### src/rtl/ins_scheduler.sv
// Instruction scheduler: arbitrates four requesters into a 16-bit instruction stream
// with MIN_GAP idle cycles after each issue. Define INS_SCHED_FIXED_PRIO_EN for fixed priority.
module ins_scheduler #(
    parameter int unsigned MIN_GAP = 1
) (
    input  logic        clk,
    input  logic        rst_n,
    input  logic [3:0]  req_valid,
    input  logic [47:0] req_data,
    output logic [3:0]  req_ready,
    output logic [15:0] ins,
    output logic        ins_valid,
    input  logic        ins_ready,
    output logic [1:0]  grant_id,
    output logic        busy
);

    typedef enum logic [1:0] {
        IDLE  = 2'd0,
        ISSUE = 2'd1,
        GAP   = 2'd2
    } state_t;

    localparam logic [3:0] GAP_LEN = 4'(MIN_GAP);

    state_t      state_r;
    state_t      state_s;
    logic [3:0]  gap_cnt_r;
    logic [3:0]  gap_cnt_s;
    logic [15:0] ins_r;
    logic [15:0] ins_s;
    logic        ins_valid_r;
    logic        ins_valid_s;
    logic [1:0]  grant_r;
    logic [1:0]  grant_s;
    logic [3:0]  req_ready_s;
    logic [2:0]  arb_s;

`ifdef INS_SCHED_FIXED_PRIO_EN
    // Fixed priority: lowest asserted index wins; result is {found, index}.
    function automatic logic [2:0] arbitrate(input logic [3:0] valid);
        logic       found;
        logic [1:0] idx;
        found = 1'b0;
        idx   = 2'd0;
        for (int k = 3; k >= 0; k--) begin
            if (valid[k]) begin
                found = 1'b1;
                idx   = 2'(k);
            end else begin
                found = found;
            end
        end
        return {found, idx};
    endfunction
`else
    logic [1:0] ptr_r;
    logic [1:0] ptr_s;

    // Round-robin: search ptr, ptr+1, ptr+2, ptr+3; result is {found, index}.
    function automatic logic [2:0] arbitrate(input logic [3:0] valid, input logic [1:0] ptr);
        logic       found;
        logic [1:0] idx;
        logic [1:0] cand;
        found = 1'b0;
        idx   = 2'd0;
        for (int k = 0; k < 4; k++) begin
            cand = ptr + 2'(k);
            if (!found && valid[cand]) begin
                found = 1'b1;
                idx   = cand;
            end else begin
                found = found;
            end
        end
        return {found, idx};
    endfunction
`endif

    // Extract the 12-bit payload of one requester.
    function automatic logic [11:0] payload(input logic [47:0] data, input logic [1:0] idx);
        return data[12*idx +: 12];
    endfunction

    // Next-state, accept strobe and instruction register update.
    always_comb begin
        state_s     = state_r;
        gap_cnt_s   = gap_cnt_r;
        ins_s       = ins_r;
        ins_valid_s = ins_valid_r;
        grant_s     = grant_r;
        req_ready_s = 4'd0;
`ifdef INS_SCHED_FIXED_PRIO_EN
        arb_s       = arbitrate(req_valid);
`else
        ptr_s       = ptr_r;
        arb_s       = arbitrate(req_valid, ptr_r);
`endif
        case (state_r)
            IDLE: begin
                if (arb_s[2]) begin
                    req_ready_s = 4'b0001 << arb_s[1:0];
                    ins_s       = {2'b00, arb_s[1:0], payload(req_data, arb_s[1:0])};
                    grant_s     = arb_s[1:0];
                    ins_valid_s = 1'b1;
                    state_s     = ISSUE;
                end else begin
                    state_s     = IDLE;
                end
            end
            ISSUE: begin
                if (ins_ready) begin
                    ins_valid_s = 1'b0;
`ifndef INS_SCHED_FIXED_PRIO_EN
                    ptr_s       = grant_r + 2'd1;
`endif
                    if (GAP_LEN != 4'd0) begin
                        state_s   = GAP;
                        gap_cnt_s = GAP_LEN - 4'd1;
                    end else begin
                        state_s   = IDLE;
                        gap_cnt_s = 4'd0;
                    end
                end else begin
                    state_s = ISSUE;
                end
            end
            GAP: begin
                if (gap_cnt_r == 4'd0) begin
                    state_s = IDLE;
                end else begin
                    gap_cnt_s = gap_cnt_r - 4'd1;
                end
            end
            default: begin
                state_s     = IDLE;
                ins_valid_s = 1'b0;
                gap_cnt_s   = 4'd0;
            end
        endcase
    end

    // State and output registers; reset abandons any pending instruction.
    always_ff @(posedge clk) begin
        if (!rst_n) begin
            state_r     <= IDLE;
            gap_cnt_r   <= 4'd0;
            ins_r       <= 16'h0000;
            ins_valid_r <= 1'b0;
            grant_r     <= 2'd0;
`ifndef INS_SCHED_FIXED_PRIO_EN
            ptr_r       <= 2'd0;
`endif
        end else begin
            state_r     <= state_s;
            gap_cnt_r   <= gap_cnt_s;
            ins_r       <= ins_s;
            ins_valid_r <= ins_valid_s;
            grant_r     <= grant_s;
`ifndef INS_SCHED_FIXED_PRIO_EN
            ptr_r       <= ptr_s;
`endif
        end
    end

    // Gating with rst_n keeps strobes quiet while reset is held, even before the first edge.
    assign req_ready = req_ready_s & {4{rst_n}};
    assign busy      = rst_n & (state_r != IDLE);
    assign ins       = ins_r;
    assign ins_valid = ins_valid_r;
    assign grant_id  = grant_r;

endmodule

### config.mk
export PLATFORM = asap7
export DESIGN_NAME = ins_scheduler
export DESIGN_NICKNAME = d
export VERILOG_FILES = /design/src/rtl/ins_scheduler.sv
export SDC_FILE = /design/constraint.sdc
export NUM_CORES = 1
export LEC_CHECK = 0
export BUFFER_PORTS_ARGS = -buffer_cell BUFx4_ASAP7_75t_R
export CORE_ASPECT_RATIO = 1.25
export CORE_MARGIN = 2
export CORE_UTILIZATION = 50
export CORNER = WC
export DETAILED_ROUTE_END_ITERATION = 10
export PLACE_DENSITY = 0.82
export SYNTH_ARGS = -nofsm -noshare
export SYNTH_HDL_FRONTEND = slang
export SYNTH_SLANG_ARGS = --single-unit
### constraint.sdc
# times in ps, capacitances in fF
create_clock -name clk -period 450 [get_ports clk]
set_clock_uncertainty 20 [all_clocks]
set_input_delay 67.5 -clock clk [delete_from_list [all_inputs] [get_ports clk]]
set_output_delay 67.5 -clock clk [all_outputs]
set_load 0.5 [all_outputs]
==> results.py, run 1 <==
metrics = {
    "outcome": {
        "status": "complete, but fails checks",
        "violations": "setup timing",
    },
    "die": {
        "core_um2": 46.95,
        "io_pins": 79,
        "fp.dieW_um": 10.30,
        "die-height_um": 11.88,
        "fp-row-count": 28,
        "die-area_um2": 122.4,
        "initial_core_util_pct": 52.89,
    },
    "place": {
        "gp_congestion": 0.5445,
        "place_area_um2": 33.32,
        "portBuffers": 76,
        "dpl.hpwl_um": 563.3,
        "dp_cells": 328,
    },
    "worst_hold_path": {
        "worst_hold_startpoint": "rst_n",
        "hold_class": "primary input to register",
    },
    "finish": {
        "instances_no_fill": 347,
        "n_antenna_cell": 0,
        "syn_to_final_growth_pct": 40.75,
        "fillCellCount": 278,
        "final_nets": 347,
        "stdcell_area_um2": 34.95,
        "drive_gt1_share_pct": 60.82,
    },
    "setup_path": {
        "worstSetupPathType": "register to output pin",
        "cp_cell_sequence": "BUFx6f -> NOR2x2 -> AO221x1 -> AND3x1 -> BUFx4f",
        "cp_top_family": "flip-flops",
        "end_kind": "output pin",
        "crit_slowest_cell": "DFFHQNx1",
        "crit_path_start": "ptr_r[0]",
        "start_kind": "register",
        "cp.required_ps": 363,
        "crit_fanout": 6,
        "crit_path_max_incr_delay_ps": 120,
        "rr_startpoint": "ptr_r[1]",
        "critPathArrivalTime_ps": 388,
        "critPathBufInv": 2,
    },
    "sta": {
        "min_period_ps": 476.0,
        "fin_ws_ps": -25.99,
        "fin_crit_sh_pct": 105.8,
        "finalHoldViolCount": 0,
        "worstMarginPinSlew_ps": 85.66,
        "slew_headroom_pct": 73.23,
        "fmax_ghz": 2.101,
        "slew_viol_final": 0,
        "rsz0062_at_grt": "true",
        "setup_viol": 4,
    },
    "routing": {
        "first_iter_violations": 72,
        "via_per_inst": 6.902,
        "drt_pass1_iterations": 4,
        "num_vias": 2395,
        "ant_nets": 0,
        "drt-total-wl_um": 717,
        "post_drt_wl_per_cell_um": 2.066,
        "drcViolationCount": 0,
    },
    "clocking": {
        "cts.sinks": 23,
        "clk_latency_ps": 72,
        "cts.path.max_buffers": 2,
        "numCtsBuffers": 3,
        "tritoncts": "done",
        "cts-root-buf": "BUFx2",
        "cts_hold_buf": 0,
        "clkTransAtPathRegs_ps": 61,
        "cts.htree.levels": 1,
    },
    "synth": {
        "syn_area_um2": 24.83,
        "synth_top_cell_by_area": "DFFHQNx1",
        "ys_seq_elements": 23,
        "yosysUniqueCellTypes": 25,
        "yosysWarnings": 1,
        "netlist_instances": 210,
        "ys_top_cells_by_area": "DFFHQNx1, OA211x2, AO221x1",
        "ys_seq_area_share_pct": 27.01,
        "avgSynthCellArea_um2": 0.1182,
        "yosysTopAreaCellShare_pct": 27.01,
    },
    "global_route": {
        "grt_pass1_wl_um": 1106,
        "grt_pass1_vias": 2242,
        "grt-ovfl-total": 0,
        "grt_usage_pct": 6.899,
        "grt_max_degree": 26,
    },
    "flow_run": {
        "cap_viol_max_count": 0,
    },
    "power": {
        "vdd_drop_max_v": 0.001110,
        "power.density_mw_per_mm2": 4117,
        "p_leak_uw": 0.4812,
    },
}
-- path summary, 6_finish.rpt --
| path | to | slack, ps | cells after the start |
|---|---|---|---|
| worst min register to register | ins[7] | 84 | 2 |
| worst max register to register | ins[11] | 7 | 8 |
| worst max-delay path | req_ready[0] | -26 | 5 |
| worst min-delay path | state_r[0] | 20 | 2 |
-- per-stage QoR --
step | setup TNS (ps) | util [%] | hold slack [ps] | total power, µW | setup slack [ps]
final | -92.25 | 74.44 | 19.75 | 143.9 | -25.99
after global routing | -139.8 | 74.44 | 17.96 | 148.5 | -38.80
after CTS | -83.57 | 74.25 | 19.56 | 143.7 | -25.45
after detailed placement | 0 | 70.96 | 85.73 | 120.2 | 25.03
after global placement | 0 | 70.96 | 84.75 | 119.8 | 29.58
after floorplan | 0 | - | 84.05 | 97.89 | 41.35
-- cell families (layout without fill, tap and decap cells) --
kind of cell / after synthesis / after routing / share of synthesized area (%)
AO/OA/AOI/OAI: 102 / 102 / 47.92
XOR/XNOR: 1 / 1 / 0.6459
buffers and inverters: 52 / 132 / 12.68
flip-flops: 23 / 23 / 27.01
other: 1 / 2 / 0.1762
AND/OR/NAND/NOR: 31 / 31 / 11.57
-- sequential cells by signal (all words and copies together) (netlist names) --
signal,flops
ptr_r,2
gap_cnt_r,4
ins,12
ins_valid,1
state_r,2
grant_id,2
-- cells in the final DEF (no fill, tap or decap), drive strengths merged, types with 4 or more instances in the layout --
master / instances
AND2: 8
AO221: 14
AND3: 11
INV: 26
AOI21: 4
NAND2: 5
OA211: 53
BUF: 106
DFFHQN: 23
OA21: 5
AO21: 21
-- area by class of cell --
type / count / area, µm² / area share [%]
Multi-Input combinational cell: 134 / 15.00 / 42.93
Sequential cell: 23 / 6.707 / 19.19
Tap cell: 56 / 1.633 / 4.673
Timing Repair Buffer: 102 / 10.07 / 28.83
Tie cell: 2 / 0.08748 / 0.2503
Inverter: 26 / 1.152 / 3.296
Clock buffer: 4 / 0.2916 / 0.8344
-- what timing repair did --
action | CTS | global route
endpoints found under the setup margin | 4 | 8
gates resized for setup | 7 | 1
pin swaps | 9 | 3
setup buffers | 12 | 1
cloned | 2 | 0
hold endpoints to repair | 0 | 0
-- synth_stat cells (all sizes together) --
cell type and count:
OA211 53, XNOR2 1, INV 26, NAND3 1, AO21 21, AOI21 4
NAND2 5, AND3 11, AO221 14, AOI221 3, OAI21 1, OR4 1
AND2 8, OR2 1, OA21 5, DFFHQN 23, TIELO 1, AND4 1
BUF 26, AO22 1, NOR2 3
-- power by group --
group	switching [µW]	internal, µW
registers	2.30	55.1
logic	24.7	39.9
clock network	14.4	7.07
-- routing by layer --
| layer | vias up | routed length (µm) | global-route usage, % |
|---|---|---|---|
| M1 | 942 | - | - |
| M2 | 1262 | 250 | 12.80 |
| M3 | 142 | 350 | 15.15 |
| M4 | 49 | 56 | 2.262 |
| M5 | 0 | 59 | 3.158 |
| M6 | 0 | 0 | 0 |
| M7 | - | 0 | 0 |
Power figures use the tool's default switching activity.
==> run 2: changes to the inputs <==
--- a/config.mk
+++ b/config.mk
@@ -5,13 +5,14 @@
 export SDC_FILE = /design/constraint.sdc
 export NUM_CORES = 1
 export LEC_CHECK = 0
+export ABC_AREA = 1
 export BUFFER_PORTS_ARGS = -buffer_cell BUFx4_ASAP7_75t_R
 export CORE_ASPECT_RATIO = 1.25
 export CORE_MARGIN = 2
-export CORE_UTILIZATION = 50
+export CORE_UTILIZATION = 53
 export CORNER = WC
 export DETAILED_ROUTE_END_ITERATION = 10
-export PLACE_DENSITY = 0.82
+export PLACE_DENSITY = 0.83
 export SYNTH_ARGS = -nofsm -noshare
 export SYNTH_HDL_FRONTEND = slang
 export SYNTH_SLANG_ARGS = --single-unit
==> run 2 against run 1 <==
  * The flow still finishes with violations (setup timing)
  * Via count up 10%
  * Clock power up 84%
  * Total power up 83%
  * Final cell count up 29%
  * Largest cell class unchanged
==> results.py, run 2 <==
metrics = {
    "outcome": {
        "status": "complete, but fails checks",
        "violations": "setup timing",
    },
    "finish": {
        "syn_to_final_growth_pct": 42.74,
        "instances_no_fill": 446,
        "post-route-util_pct": 78.83,
        "final_nets": 440,
        "drive_gt1_share_pct": 47.14,
        "layout_common_cells": "BUFx4, INVx1, AOI21x1",
        "n_antenna_cell": 0,
        "largest_reg_flops": 12,
        "final_common_cell": "BUFx4",
    },
    "synth": {
        "yosysUniqueCellTypes": 25,
        "avgSynthCellArea_um2": 0.1135,
        "yosysWarnings": 1,
        "syn_area_um2": 31.45,
        "yosysTopAreaCellShare_pct": 21.33,
        "async_flop_share_pct": 0,
        "synth_top_cell_by_area": "DFFHQNx1",
        "ys_seq_elements": 23,
        "synth_commonest_cells": "INVx1, NAND2x1, AOI21x1",
        "ys_top_cells_by_area": "DFFHQNx1, AOI21x1, NAND2x1",
        "ys.flop_type": "DFFHQNx1",
        "netlist_instances": 277,
        "ys_seq_area_share_pct": 21.33,
    },
    "setup_path": {
        "cp_cell_sequence": "BUFx6f -> XOR2x2 -> OAI21x1 -> NAND2x2 -> INVx3 -> NAND2x2 -> NOR2x1 -> NOR3x1 -> AND3x1 -> BUFx4f",
        "rr_startpoint": "ptr_r[0]",
        "crit_path_max_incr_delay_ps": 103,
        "critPathBufInv": 3,
        "start_kind": "register",
        "critical_path.most_common_cell": "NAND2x2",
        "crit_slowest_cell": "DFFHQNx1",
        "worstSetupPathType": "register to output pin",
        "cp_top_family": "simple AND/OR/NAND/NOR gates",
        "crit_path_start": "ptr_r[0]",
        "critPathArrivalTime_ps": 515,
        "end_kind": "output pin",
        "cp.required_ps": 363,
        "crit_fanout": 6,
    },
    "power": {
        "p_sw_uw": 100.2,
        "vdd_drop_max_v": 0.002240,
        "p_comb_share_pct": 60.6,
        "p_clk_share_pct": 15.0,
        "p_leak_uw": 0.5719,
        "p_int_uw": 162.9,
        "switching_share_pct": 38.00,
        "power.density_mw_per_mm2": 5875,
        "total_power_uw": 263.7,
        "pwr-share-seq_pct": 24.4,
    },
    "global_route": {
        "grt_pass1_wl_um": 1226,
        "grt_usage_pct": 6.674,
        "grt-ovfl-total": 0,
        "grt_pass1_vias": 2647,
        "grt_max_degree": 25,
    },
    "routing": {
        "drt_pass1_iterations": 4,
        "post_drt_wl_per_cell_um": 1.729,
        "drcViolationCount": 0,
        "ant_nets": 0,
        "drt-total-wl_um": 771,
        "first_iter_violations": 56,
        "via_per_inst": 5.919,
        "num_vias": 2640,
    },
    "sta": {
        "fmax_ghz": 1.660,
        "slew_headroom_pct": 52.23,
        "fin_crit_sh_pct": 133.9,
        "finalHoldViolCount": 0,
        "fin_ws_ps": -152.5,
        "rsz0062_at_grt": "true",
        "min_period_ps": 602.5,
        "slew_viol_final": 0,
        "worstMarginPinSlew_ps": 152.9,
        "setup_viol": 19,
        "setup-tns-final_ps": -1791,
    },
    "clocking": {
        "clkTransAtPathRegs_ps": 71,
        "numCtsBuffers": 3,
        "cts.sinks": 23,
        "cts.path.max_buffers": 2,
        "cts-root-buf": "BUFx2",
        "cts.htree.levels": 1,
        "clk_latency_ps": 78,
        "cts_hold_buf": 0,
        "tritoncts": "done",
    },
    "flow_run": {
        "cap_viol_max_count": 0,
    },
    "place": {
        "dp_cells": 430,
        "dpl.hpwl_um": 637.8,
        "gp_congestion": 0.5571,
        "portBuffers": 76,
    },
    "die": {
        "die-height_um": 12.61,
        "core_um2": 56.95,
        "initial_core_util_pct": 55.22,
        "io_pins": 79,
        "fp-row-count": 31,
        "die-area_um2": 137.3,
        "fp.dieW_um": 10.89,
    },
    "worst_hold_path": {
        "hold_class": "primary input to register",
        "worst_hold_startpoint": "ins_ready",
    },
}
run 2: cell count changes in the layout (fill, tap and decap cells not counted), sizes merged, moves of 17 or more:
cell and change:
NOR2 +17, AOI21 +26, OAI21 +21, OA211 -50, NAND2 +36, BUF +21
run 2: logic make-up after synthesis:
logic type             synth area share [%]
AO/OA/AOI/OAI                         27.91
XOR/XNOR                              1.530
buffers and inverters                 11.68
flip-flops                            21.33
other                                0.1391
AND/OR/NAND/NOR                       37.41
run 2: cell type report:
cell class                      instances  area, µm²
Timing Repair Buffer                  123      12.32
Multi-Input combinational cell        197      21.68
Tap cell                               62      1.808
Tie cell                                2    0.08748
Inverter                               35      1.633
Clock buffer                            4     0.6561
Sequential cell                        23      6.707
Fill cell                             290      12.06
run 2: what timing repair did:
| action | 4_1_cts | 5_1_grt |
|---|---|---|
| gates resized for setup | 21 | 14 |
| setup buffers | 7 | 3 |
| cloned | 2 | 0 |
| pin swaps | 4 | 10 |
| endpoints found under the setup margin | 18 | 19 |
run 2: through the flow:
step | hold WS [ps] | instance area, µm² | setup WS, ps
final | 10.30 | 44.89 | -152.5
after global routing | 3.680 | 44.89 | -167.6
after CTS | 9.747 | 44.13 | -155.0
after detailed placement | 78.84 | 42.24 | -66.74
after global placement | 77.92 | 42.24 | -62.21
after floorplan | 66.13 | 31.90 | -89.54
run 2: tightest hold or removal path, stage by stage:
cell     delay [ps]
BUFx4            30
OR3x1            27
AOI21x1          16
run 2: routing by layer:
metal	global-route usage [%]	routed length [µm]	up-vias
M6	0	0	0
M1	-	-	1102
M3	13.40	372	148
M2	12.37	257	1354
M7	0	0	-
M4	4.842	109	36
M5	1.964	31	0
run 2: path summary, 6_finish.rpt:
check                           slack (ps)      endpoint  cells past startpoint
worst max register to register        -102        ins[4]                     14
worst max-delay path                  -152  req_ready[0]                     10
worst min register to register          77        ins[7]                      2
worst min-delay path                    10    state_r[0]                      3
run 2: power by group through the flow:
stage	logic (µW)	clock network (µW)	registers, µW
2_1_floorplan	109	0	66.0
3_3_place_gp	144	0	66.1
3_5_place_dp	146	0	66.4
4_1_cts	157	39.3	64.4
5_1_grt	168	41.2	64.8
6_report	160	39.6	64.3
==> run 3: changes to the inputs <==
--- a/config.mk
+++ b/config.mk
@@ -12,7 +12,7 @@
 export CORE_UTILIZATION = 53
 export CORNER = WC
 export DETAILED_ROUTE_END_ITERATION = 10
-export PLACE_DENSITY = 0.83
+export PLACE_DENSITY = 0.85
 export SYNTH_ARGS = -nofsm -noshare
 export SYNTH_HDL_FRONTEND = slang
 export SYNTH_SLANG_ARGS = --single-unit
==> run 3 against run 2 <==
  * The flow still finishes with violations (setup timing)
  * Via count up 2.0%
  * Core utilization rose by 0.41 points
  * Critical endpoint unchanged
  * Largest cell class unchanged
  * Non-clock buffer count is 1 lower
  * Final cell count fell by 0.22%
  * Hold slack improved by 1.7 ps
  * First-iteration DRC count fell by 43%
  * Global-route usage down 0.071 points
  * Wire length shrank 0.78%
  * Highest routed layer unchanged
  * Clock power down 2%
  * Count of clock-buffer cells in the layout stayed put
==> results.py, run 3 (same netlist as run 2, synthesis figures left out) <==
metrics = {
    "clocking": {
        "cts.sinks": 23,
        "cts.path.max_buffers": 2,
        "numCtsBuffers": 3,
        "cts.htree.levels": 1,
        "clk_latency_ps": 75,
        "tritoncts": "done",
        "cts-root-buf": "BUFx2",
        "clkTransAtPathRegs_ps": 69,
    },
    "routing": {
        "drcViolationCount": 0,
        "ant_nets": 0,
        "post_drt_wl_per_cell_um": 1.719,
        "wl_m2_um": 256,
        "via_per_inst": 6.052,
        "drt_pass1_iterations": 2,
        "first_iter_violations": 32,
        "drt-total-wl_um": 765,
        "routed-wl-m4_um": 95,
        "num_vias": 2693,
        "wl_m3_um": 377,
    },
    "finish": {
        "final_nets": 439,
        "n_antenna_cell": 0,
        "stdcell_area_um2": 45.13,
        "syn_to_final_growth_pct": 43.49,
        "final_common_cell": "BUFx4",
        "drive_gt1_share_pct": 47.78,
        "layout_common_cells": "BUFx4, AOI21x1, NAND2x1",
        "largest_reg_flops": 12,
        "post-route-util_pct": 79.24,
    },
    "global_route": {
        "grt-ovfl-total": 0,
        "grt_usage_pct": 6.603,
        "grt_pass1_vias": 2566,
        "grt_pass1_wl_um": 1214,
        "grt_max_degree": 25,
    },
    "die": {
        "fp-row-count": 31,
        "initial_core_util_pct": 55.22,
        "core_um2": 56.95,
        "die-area_um2": 137.3,
        "die-height_um": 12.61,
        "io_pins": 79,
        "fp.dieW_um": 10.89,
    },
    "setup_path": {
        "start_kind": "register",
        "critical_path.most_common_cell": "NAND2x2",
        "crit_fanout": 6,
        "end_kind": "output pin",
        "cp.required_ps": 363,
        "worstSetupPathType": "register to output pin",
        "critPathArrivalTime_ps": 509,
        "crit_slowest_cell": "DFFHQNx1",
        "crit_path_max_incr_delay_ps": 100,
        "critPathBufInv": 3,
        "cp_top_family": "simple AND/OR/NAND/NOR gates",
        "cp_cell_sequence": "BUFx6f -> XOR2x2 -> OAI21x1 -> NAND2x2 -> INVx3 -> NAND2x2 -> NOR2x2 -> NOR3x1 -> AND3x1 -> BUFx4f",
    },
    "flow_run": {
        "cap_viol_max_count": 0,
    },
    "place": {
        "portBuffers": 76,
        "gp_congestion": 0.5579,
        "dpl.hpwl_um": 620.6,
        "place_area_um2": 42.15,
    },
    "sta": {
        "min_period_ps": 596.2,
        "worstMarginPinSlew_ps": 147.7,
        "finalHoldViolCount": 0,
        "setup_viol": 18,
        "slew_headroom_pct": 53.85,
        "slew_viol_final": 0,
        "rsz0062_at_grt": "true",
        "fmax_ghz": 1.677,
        "fin_crit_sh_pct": 132.5,
        "fin_ws_ps": -146.2,
    },
    "outcome": {
        "status": "complete, but fails checks",
        "violations": "setup timing",
    },
    "power": {
        "p_leak_uw": 0.5834,
        "power.density_mw_per_mm2": 5814,
        "vdd_drop_max_v": 0.002870,
        "total_power_uw": 262.3,
    },
    "worst_hold_path": {
        "hold_class": "primary input to register",
    },
}
## run 3: area by class of cell
| class | count | area (µm²) |
|---|---|---|
| clock buffers | 4 | 0.6561 |
| fillers | 284 | 11.82 |
| inverters | 35 | 1.662 |
| multi-input cells | 197 | 21.74 |
| flip-flops and latches | 23 | 6.707 |
| well taps | 62 | 1.808 |
| tie cells | 2 | 0.08748 |
| repair buffers | 122 | 12.47 |
## run 3: worst min-delay path, delay by kind of cell
| family | cells | cell delay (ps) |
|---|---|---|
| buffers and inverters | 1 | 30 |
| and+or+nand+nor | 1 | 27 |
| AOI/OAI and AO/OA | 1 | 15 |
## run 3: metal layers
metal	global-route usage (%)	share of wire, %
M6	0	0
M3	13.86	49
M5	1.846	4.4
M7	0	0
M4	4.040	12
M2	12.28	33
## run 3: stage by stage
step	cells	hold WS, ps	setup slack [ps]	setup TNS, ps
after floorplan	278	66.13	-89.54	-1333
after global placement	428	77.96	-62.69	-946.2
after detailed placement	428	77.79	-63.84	-1042
after CTS	440	10.98	-146.6	-1418
after global routing	445	9.603	-163.8	-1922
final	445	12.01	-146.2	-1601
## run 3: power breakdown
part / internal (µW) / switching (µW) / total [µW]
Combinational: 79.7 / 79.0 / 159
Clock: 22.9 / 15.9 / 38.7
Sequential: 59.8 / 4.49 / 64.4
Total: 162 / 99.4 / 262
## run 3: worst paths after layout
check / startpoint / depth (start not counted) / slack (ps) / endpoint
worst max-delay path: ptr_r[0] / 10 / -146 / req_ready[0]
worst min-delay path: ins_ready / 3 / 12 / state_r[0]
worst max register to register: ptr_r[0] / 12 / -87 / ins[0]
worst min register to register: ins[6] / 2 / 77 / ins[6]
## run 3: timing repair
| item | in CTS | in global routing |
|---|---|---|
| hold buffers | 0 | 0 |
| cloned | 1 | 1 |
| setup buffers | 7 | 4 |
| gates resized for setup | 20 | 19 |
| setup endpoints to repair | 18 | 18 |
| endpoints found under the hold margin | 0 | 0 |
| pin swaps | 0 | 12 |
